`config.mk`:
```
export PLATFORM = asap7
export DESIGN_NAME = btn_conditioner
export DESIGN_NICKNAME = d
export VERILOG_FILES = /design/src/rtl/btn_conditioner.sv
export SDC_FILE = /design/constraint.sdc
export NUM_CORES = 1
export LEC_CHECK = 0
export BUFFER_PORTS_ARGS = -buffer_cell BUFx2_ASAP7_75t_R
export CORE_ASPECT_RATIO = 1.1
export CORE_MARGIN = 2
export CORE_UTILIZATION = 50
export CORNER = TC
export CTS_CLUSTER_DIAMETER = 25
export DETAILED_ROUTE_END_ITERATION = 8
export GPL_ROUTABILITY_DRIVEN = 0
export PLACE_DENSITY = 0.68
export SYNTH_ARGS = -nofsm -noshare
export SYNTH_HDL_FRONTEND = slang
export SYNTH_SLANG_ARGS = --single-unit
```
`constraint.sdc`:
```
# times in ps, capacitances in fF
create_clock -name clk -period 440 [get_ports clk]
set_clock_uncertainty 10 [all_clocks]
set_input_delay 88 -clock clk [delete_from_list [all_inputs] [get_ports clk]]
set_output_delay 88 -clock clk [all_outputs]
set_load 1 [all_outputs]
```
`src/rtl/btn_conditioner.sv`:
```
// Push-button front end: synchronises, debounces and edge-detects four buttons, and adds
// hold-to-repeat on Up/Down. All outputs are registered.
module btn_conditioner #(
    parameter bit          ACTIVE_LOW        = 1'b1,
    parameter int unsigned DB_CYCLES         = 1_000_000,
    parameter int unsigned RPT_DELAY_CYCLES  = 25_000_000,
    parameter int unsigned RPT_PERIOD_CYCLES = 5_000_000
) (
    input  logic       clk,
    input  logic       rst,
    input  logic       up_raw,
    input  logic       down_raw,
    input  logic       mode_raw,
    input  logic       sel_raw,
    output logic       up_pulse,
    output logic       down_pulse,
    output logic       mode_pulse,
    output logic       sel_pulse,
    output logic [3:0] btn_level
);

    localparam int unsigned DbW    = $clog2(DB_CYCLES + 1);
    localparam int unsigned RptMax = (RPT_DELAY_CYCLES > RPT_PERIOD_CYCLES) ?
                                     RPT_DELAY_CYCLES : RPT_PERIOD_CYCLES;
    localparam int unsigned RptW   = $clog2(RptMax + 1);

    typedef enum logic [1:0] {StIdle, StDelay, StRepeat} rpt_state_e;

    logic [3:0]     raw;
    logic [3:0]     sync1_q, sync2_q;
    logic [3:0]     pressed;
    logic [3:0]     level_d, level_q;
    logic [3:0]     prev_q;
    logic [3:0]     rise;
    logic [DbW-1:0] db_cnt_d [4];
    logic [DbW-1:0] db_cnt_q [4];

    rpt_state_e      state_d [2];
    rpt_state_e      state_q [2];
    logic [RptW-1:0] rpt_cnt_d [2];
    logic [RptW-1:0] rpt_cnt_q [2];
    logic [1:0]      fire;
    logic            both_held;

    logic [3:0] pulse_d, pulse_q;
    logic [3:0] btn_level_q;

    // Bit order {sel, mode, down, up} is used for every 4-bit vector below.
    assign raw     = {sel_raw, mode_raw, down_raw, up_raw};
    assign pressed = sync2_q ^ {4{ACTIVE_LOW}};
    assign rise    = level_q & ~prev_q;

    always_comb begin
        for (int i = 0; i < 4; i++) begin
            level_d[i]  = level_q[i];
            db_cnt_d[i] = '0;
            if (pressed[i] != level_q[i]) begin
                if (db_cnt_q[i] == DbW'(DB_CYCLES - 1)) begin
                    level_d[i] = pressed[i];
                end else begin
                    db_cnt_d[i] = db_cnt_q[i] + 1'b1;
                end
            end
        end
    end

    // Holding both Up and Down parks both repeaters; only a fresh press re-arms them.
    assign both_held = level_q[0] & level_q[1];

    always_comb begin
        for (int i = 0; i < 2; i++) begin
            state_d[i]   = state_q[i];
            rpt_cnt_d[i] = rpt_cnt_q[i];
            fire[i]      = 1'b0;
            if (!level_q[i] || both_held) begin
                state_d[i]   = StIdle;
                rpt_cnt_d[i] = '0;
            end else begin
                case (state_q[i])
                    StIdle: begin
                        if (rise[i]) begin
                            state_d[i]   = StDelay;
                            rpt_cnt_d[i] = '0;
                        end
                    end
                    StDelay: begin
                        if (rpt_cnt_q[i] == RptW'(RPT_DELAY_CYCLES - 1)) begin
                            fire[i]      = 1'b1;
                            state_d[i]   = StRepeat;
                            rpt_cnt_d[i] = '0;
                        end else begin
                            rpt_cnt_d[i] = rpt_cnt_q[i] + 1'b1;
                        end
                    end
                    StRepeat: begin
                        if (rpt_cnt_q[i] == RptW'(RPT_PERIOD_CYCLES - 1)) begin
                            fire[i]      = 1'b1;
                            rpt_cnt_d[i] = '0;
                        end else begin
                            rpt_cnt_d[i] = rpt_cnt_q[i] + 1'b1;
                        end
                    end
                    default: begin
                        state_d[i]   = StIdle;
                        rpt_cnt_d[i] = '0;
                    end
                endcase
            end
        end
    end

    assign pulse_d = rise | {2'b00, fire};

    always_ff @(posedge clk) begin
        if (rst) begin
            sync1_q     <= {4{ACTIVE_LOW}};
            sync2_q     <= {4{ACTIVE_LOW}};
            level_q     <= '0;
            prev_q      <= '0;
            pulse_q     <= '0;
            btn_level_q <= '0;
            for (int i = 0; i < 4; i++) begin
                db_cnt_q[i] <= '0;
            end
            for (int i = 0; i < 2; i++) begin
                state_q[i]   <= StIdle;
                rpt_cnt_q[i] <= '0;
            end
        end else begin
            sync1_q     <= raw;
            sync2_q     <= sync1_q;
            level_q     <= level_d;
            prev_q      <= level_q;
            pulse_q     <= pulse_d;
            btn_level_q <= level_q;
            for (int i = 0; i < 4; i++) begin
                db_cnt_q[i] <= db_cnt_d[i];
            end
            for (int i = 0; i < 2; i++) begin
                state_q[i]   <= state_d[i];
                rpt_cnt_q[i] <= rpt_cnt_d[i];
            end
        end
    end

    assign up_pulse   = pulse_q[0];
    assign down_pulse = pulse_q[1];
    assign mode_pulse = pulse_q[2];
    assign sel_pulse  = pulse_q[3];
    assign btn_level  = btn_level_q;

endmodule

```
==> Word level (Yosys, flattened, before mapping) <==
Memory sizes are Yosys's and may differ from the RTL's.
Cells that the tools add are included.
{ "word_totals": {"ram_bits": 134, "n_memories": 3, "in_bits": 6, "regBits": 20, "out_inout_bits": 8, "word_cells": 101} }
{ "op_classes": {"reduce_logical": 10, "bitwise": 13, "n_eq_ne": 16, "muxes": 45, "add_sub_neg": 6} }
{ "mem_list": {"columns": ["memory", "depth", "word_bits", "rd", "rd_ports_with_merged_regs", "write_ports", "line_no", "rtl"], "rows": [
  ["db_cnt_q", 4, 20, 4, 0, 4, "36", "logic [DbW-1:0] db_cnt_q [4];"],
  ["rpt_cnt_q", 2, 25, 2, 0, 2, "41", "logic [RptW-1:0] rpt_cnt_q [2];"],
  ["state_q", 2, 2, 2, 0, 2, "39", "rpt_state_e state_q [2];"]
]} }
{ "op_table": {"columns": ["operator", "count"], "rows": [
  ["25-bit 2-to-1 mux", 10],
  ["20-bit 2-to-1 mux", 12],
  ["25-bit one-hot mux with 3 select lines", 2],
  ["20-bit by 1-bit adder with 20-bit output (second input constant)", 4],
  ["20-bit equality test (second input constant)", 4],
  ["25-bit by 1-bit adder with 25-bit output (second input constant)", 2],
  ["25-bit by 23-bit equality test with 1-bit output (second input constant)", 2],
  ["25-bit equality test (second input constant)", 2],
  ["2-bit 2-to-1 mux", 8],
  ["2-bit one-hot mux with 3 select lines", 2],
  ["1-bit 2-to-1 mux", 9],
  ["4-bit NOT", 2],
  ["1-bit OR", 8],
  ["2-bit AND reduction", 4],
  ["4-bit bitwise AND", 1],
  ["2-bit by 1-bit equality test with 1-bit output (second input constant)", 2],
  ["2-bit equality test (second input constant)", 2],
  ["2-bit zero test", 2],
  ["1-bit != test", 4],
  ["4-bit by 2-bit OR with 4-bit output", 1],
  ["1-bit one-hot mux with 2 select lines", 2],
  ["1-bit zero test", 2],
  ["1-bit logical OR", 2],
  ["1-bit bitwise AND", 1]
]} }

==> Depth between registers and ports, before layout <==
{ "depth": {"ltp_word": 6, "depth_mapped": 8, "ltp_nobuf": 6} }

==> Worst setup path before layout <==
Ideal clock, no wire load.
{ "synth_timing": {"path_kind": "reg2reg", "startpoint": "memory rpt_cnt_q[0][28] (netlist name)", "endpoint": "memory rpt_cnt_q[0][49] (netlist name)", "required_time_ps": 415.8, "setup_ps": 14.2, "period_less_slack_ps": 373.7, "path_stages_with_launch": 8, "path_slack_ps": 66.3, "arrival_time_ps": 349.5, "path_cell_list": "DFFHQNx1 OR4x1 OR5x1 BUFx6f OR5x1 OR5x1 XOR2x2 AND2x4"} }
{ "synth_lines": {"columns": ["element", "line_no"], "rows": [
  ["from (decl)", "41"]
]} }

==> results.json <==
{
  "outcome": "complete, no violations",
  "critical_path_peak_fanout": 9,
  "tritoncts_num_sinks": 154,
  "flow.area_growth_from_synthesis_pct": 9.424,
  "placed_cells": 834,
  "setup_repair_after_global_routing_missed_its_margin": "false",
  "die-area_sq_um": 327.9,
  "placement_rows": 54,
  "synthDominantCellAreaShare_pct": 45.14,
  "cts_resized": 0,
  "maxCapViolations": 0,
  "timing.critical_path.slowest_cell_delay_ps": 78,
  "critical_path_required_ps": 500,
  "clock_edge_transition_at_the_registers_on_the_reported_setup_and_hold_paths_ps": 18,
  "grt_max_degree": 22,
  "number_of_top_level_design_ports": 14,
  "critical-path-slowest-cell": "OR5x1_ASAP7_75t_R",
  "synthesis.area_sq_um": 99.48,
  "part_of_the_cycle_the_worst_path_needs_pct": 84.82,
  "crit_path_start": "rpt_cnt_q[0][0]$_SDFFE_PP0P_",
  "timing.rr.start": "rpt_cnt_q[0][0]$_SDFFE_PP0P_",
  "transition_at_the_pin_with_the_smallest_max_transition_slack_ps": 128.2,
  "holdCritPathClass": "in2reg",
  "r2r-end": "rpt_cnt_q[0][18]$_SDFFE_PP0P_",
  "floorplan.die.height_microns": 18.79,
  "routed_wirelength_microns": 1505,
  "track_usage_pct": 5.751,
  "worst_r2r_path_depth": 6,
  "dp_hpwl_microns": 1052,
  "core_area_sq_um": 195.3,
  "synth_area_per_cell_sq_um": 0.1353,
  "first_global_vias": 6026,
  "hold_buffers": 0,
  "reg2reg_slack_ps": 67,
  "grt_pass1_wl_microns": 2586,
  "setup_violations": 0,
  "synth_seq_area_share_pct": 45.14,
  "worst-endpoint-arrival_ps": 433,
  "die-width_microns": 17.45,
  "max-clock-path-buffers": 2,
  "clock_tree.root_cell": "BUFx4_ASAP7_75t_R",
  "power_frac_comb_pct": 0.7,
  "yosysTopAreaCell": "DFFHQNx1_ASAP7_75t_R",
  "drt-pass1-iter-count": 3,
  "num_vias": 6210,
  "post_route_cells_drive_above_1_share_pct": 25.99,
  "timing.fmax_ghz": 2.679,
  "power.internal_uw": 675.7,
  "dr.first_iter.drc_count": 199,
  "antenna_left": 0,
  "share_seq_of_total_power_pct": 48.5,
  "drc_errors": 0,
  "finalNonFillerCells": 866,
  "crit_chain": "OR4x1 > OR4x1 > OR3x1 > OR5x1 > XOR2x2 > AND2x2",
  "worst_path_dominant_cell_family": "simple AND/OR/NAND/NOR gates",
  "ys_ff_latch": 154,
  "floorplan.initialDensity_pct": 50.95,
  "synth_warnings": 1,
  "cts_inserted_buffers": 17,
  "net_switching_uw": 184.0,
  "power.switching_fraction_pct": 21.40,
  "synth_cell_types": 32,
  "timing.slew.headroom_pct": 59.94,
  "critPathLaunchType": "register",
  "net_count_after_synthesis": 741,
  "port-buffer-count": 13,
  "wl_per_cell_microns": 1.738,
  "total_leakage_power_nw": 101.1,
  "overflow": 0,
  "whs_endpoint": "sync1_q[0]$_SDFF_PP1_",
  "critical_path_buf_inv_count": 0,
  "timing.final.crit_period_ps": 373.2,
  "timing.final.max_slew_violations": 0,
  "postCtsSetupRepairBufs": 0,
  "share_clk_of_total_power_pct": 50.8,
  "crit_path_end_kind": "register",
  "setup_tns_ps": 0,
  "biggest_area_contributors_in_the_synthesized_netlist": "DFFHQNx1_ASAP7_75t_R (45%), AND3x1_ASAP7_75t_R (9.5%), NAND2x1_ASAP7_75t_R (6.7%)",
  "powerDensity_mw_per_mm2": 7898,
  "critical_setup_path_kind": "reg2reg",
  "hold_violations": 0,
  "antenna_cells": 0,
  "min_path_cells": 2,
  "clk_latency_ps": 86,
  "cp_common_cell": "OR4x1_ASAP7_75t_R",
  "worst_hold_startpoint": "up_raw",
  "cts-htree-levels": 4,
  "dr_vias_cell": 7.171,
  "net_count_of_the_finished_layout": 751,
  "power.ir.vdd_worst_mv": 3.225,
  "cts_tree": "done",
  "postSynthCellCount": 735
}
[worst max path at each step]
| stage | slack, ps | endpoint | cells past startpoint |
|---|---|---|---|
| 6_report | 67 | rpt_cnt_q[0][18]$_SDFFE_PP0P_ | 6 |
| 5_1_grt | 57 | rpt_cnt_q[0][18]$_SDFFE_PP0P_ | 6 |
| 4_1_cts | 67 | rpt_cnt_q[0][18]$_SDFFE_PP0P_ | 6 |
| 3_5_place_dp | 65 | rpt_cnt_q[0][18]$_SDFFE_PP0P_ | 6 |
| 3_3_place_gp | 71 | rpt_cnt_q[0][18]$_SDFFE_PP0P_ | 6 |
| 2_1_floorplan | 66 | rpt_cnt_q[0][49]$_SDFFE_PP0P_ | 7 |
[synth_stat cells]
master	n
DFFHQNx1_ASAP7_75t_R	154
AND3x1_ASAP7_75t_R	108
NAND2x1_ASAP7_75t_R	76
OR3x1_ASAP7_75t_R	62
INVx1_ASAP7_75t_R	44
OR2x2_ASAP7_75t_R	40
AND2x2_ASAP7_75t_R	37
OAI21x1_ASAP7_75t_R	30
OR4x1_ASAP7_75t_R	27
XOR2x2_ASAP7_75t_R	26
BUFx2_ASAP7_75t_R	21
OA211x2_ASAP7_75t_R	21
OR5x1_ASAP7_75t_R	18
NOR2x1_ASAP7_75t_R	14
OA21x2_ASAP7_75t_R	14
AND4x1_ASAP7_75t_R	13
AND5x1_ASAP7_75t_R	5
XNOR2x2_ASAP7_75t_R	5
AOI21x1_ASAP7_75t_R	3
AND3x2_ASAP7_75t_R	2
AO21x1_ASAP7_75t_R	2
BUFx3_ASAP7_75t_R	2
NOR3x1_ASAP7_75t_R	2
AND2x4_ASAP7_75t_R	1
AO22x1_ASAP7_75t_R	1
AO32x1_ASAP7_75t_R	1
AOI211x1_ASAP7_75t_R	1
BUFx6f_ASAP7_75t_R	1
OA22x2_ASAP7_75t_R	1
OA31x2_ASAP7_75t_R	1
OR3x2_ASAP7_75t_R	1
OR4x2_ASAP7_75t_R	1
[state kept, by name, summed over array words and instances (netlist names)]
| signal | flops |
|---|---|
| pulse_q | 4 |
| rpt_cnt_q | 50 |
| sync1_q | 4 |
| sync2_q | 4 |
| btn_level | 4 |
| state_q | 4 |
| level_q | 4 |
| db_cnt_q | 80 |
[power by group through the flow]
| stage | sequential (mW) | combinational (mW) | clock [mW] |
|---|---|---|---|
| final | 0.417 | 0.00627 | 0.437 |
| after global routing | 0.416 | 0.00667 | 0.453 |
| after CTS | 0.417 | 0.00631 | 0.440 |
| after detailed placement | 0.431 | 0.00629 | 0 |
| after global placement | 0.431 | 0.00625 | 0 |
| after floorplan | 0.431 | 0.00551 | 0 |
[metrics by stage]
| step | cell area [sq um] | hold WS, ps | total power [mW] | setup slack [ps] | util [%] |
|---|---|---|---|---|---|
| 2_1_floorplan | 99.48 | 35.68 | 0.4367 | 66.31 | - |
| 3_3_place_gp | 101.9 | 35.98 | 0.4376 | 71.33 | 52.19 |
| 3_5_place_dp | 101.9 | 36.71 | 0.4376 | 64.62 | 52.19 |
| 4_1_cts | 108.9 | 12.81 | 0.8640 | 66.52 | 55.75 |
| 5_1_grt | 108.9 | 7.032 | 0.8762 | 57.31 | 55.75 |
| 6_report | 108.9 | 12.83 | 0.8598 | 66.79 | 55.75 |
[cell usage in the layout (no fill, tap or decap), types with 3 or more instances in the layout]
cell type	count
OR4x1_ASAP7_75t_R	27
OR3x1_ASAP7_75t_R	62
BUFx2_ASAP7_75t_R	14
OR5x1_ASAP7_75t_R	18
DFFHQNx1_ASAP7_75t_R	154
OA211x2_ASAP7_75t_R	21
NAND2x1_ASAP7_75t_R	76
INVx1_ASAP7_75t_R	44
BUFx24_ASAP7_75t_R	3
AND5x1_ASAP7_75t_R	5
AND2x2_ASAP7_75t_R	37
OAI21x1_ASAP7_75t_R	30
CKINVDCx6p67_ASAP7_75t_R	3
BUFx10_ASAP7_75t_R	17
OA21x2_ASAP7_75t_R	14
AND3x1_ASAP7_75t_R	108
XNOR2x2_ASAP7_75t_R	5
OR2x2_ASAP7_75t_R	40
XOR2x2_ASAP7_75t_R	26
AND4x1_ASAP7_75t_R	13
AOI21x1_ASAP7_75t_R	3
NOR2x1_ASAP7_75t_R	14
[routing by layer]
metal  vias to the layer above  wire length (microns)  GRT usage, %
M1                        2596                      -             -
M2                        3384                    646         13.17
M3                         207                    741         11.53
M4                          23                     94         1.814
M5                           0                     23         1.476
M6                           0                      0             0
M7                           -                      0             0
[worst reg2reg max path: cells and delay by family, from the launching register on]
kind,cells,stage delay [ps]
AND/OR/NAND/NOR,5,237
XOR/XNOR,1,48
flip-flops,1,67
[cells by family (layout without fill, tap and decap cells)]
logic type | count (synthesis) | in the layout | synth area share (%)
buffers and inverters | 68 | 91 | 3.796
AND/OR/NAND/NOR | 407 | 407 | 37.33
XOR/XNOR | 31 | 31 | 4.998
AO/OA/AOI/OAI | 75 | 75 | 8.735
flip-flops | 154 | 154 | 45.14
[cell type report]
type	count	area [sq um]
timing repair buffer	15	1.123
fill	921	86.40
clock inverter	9	1.881
clock buffer	23	5.074
multi-input combinational	513	50.80
sequential	154	44.91
inverter	44	1.925
tap	108	3.149
Power figures use the tool's default switching activity.
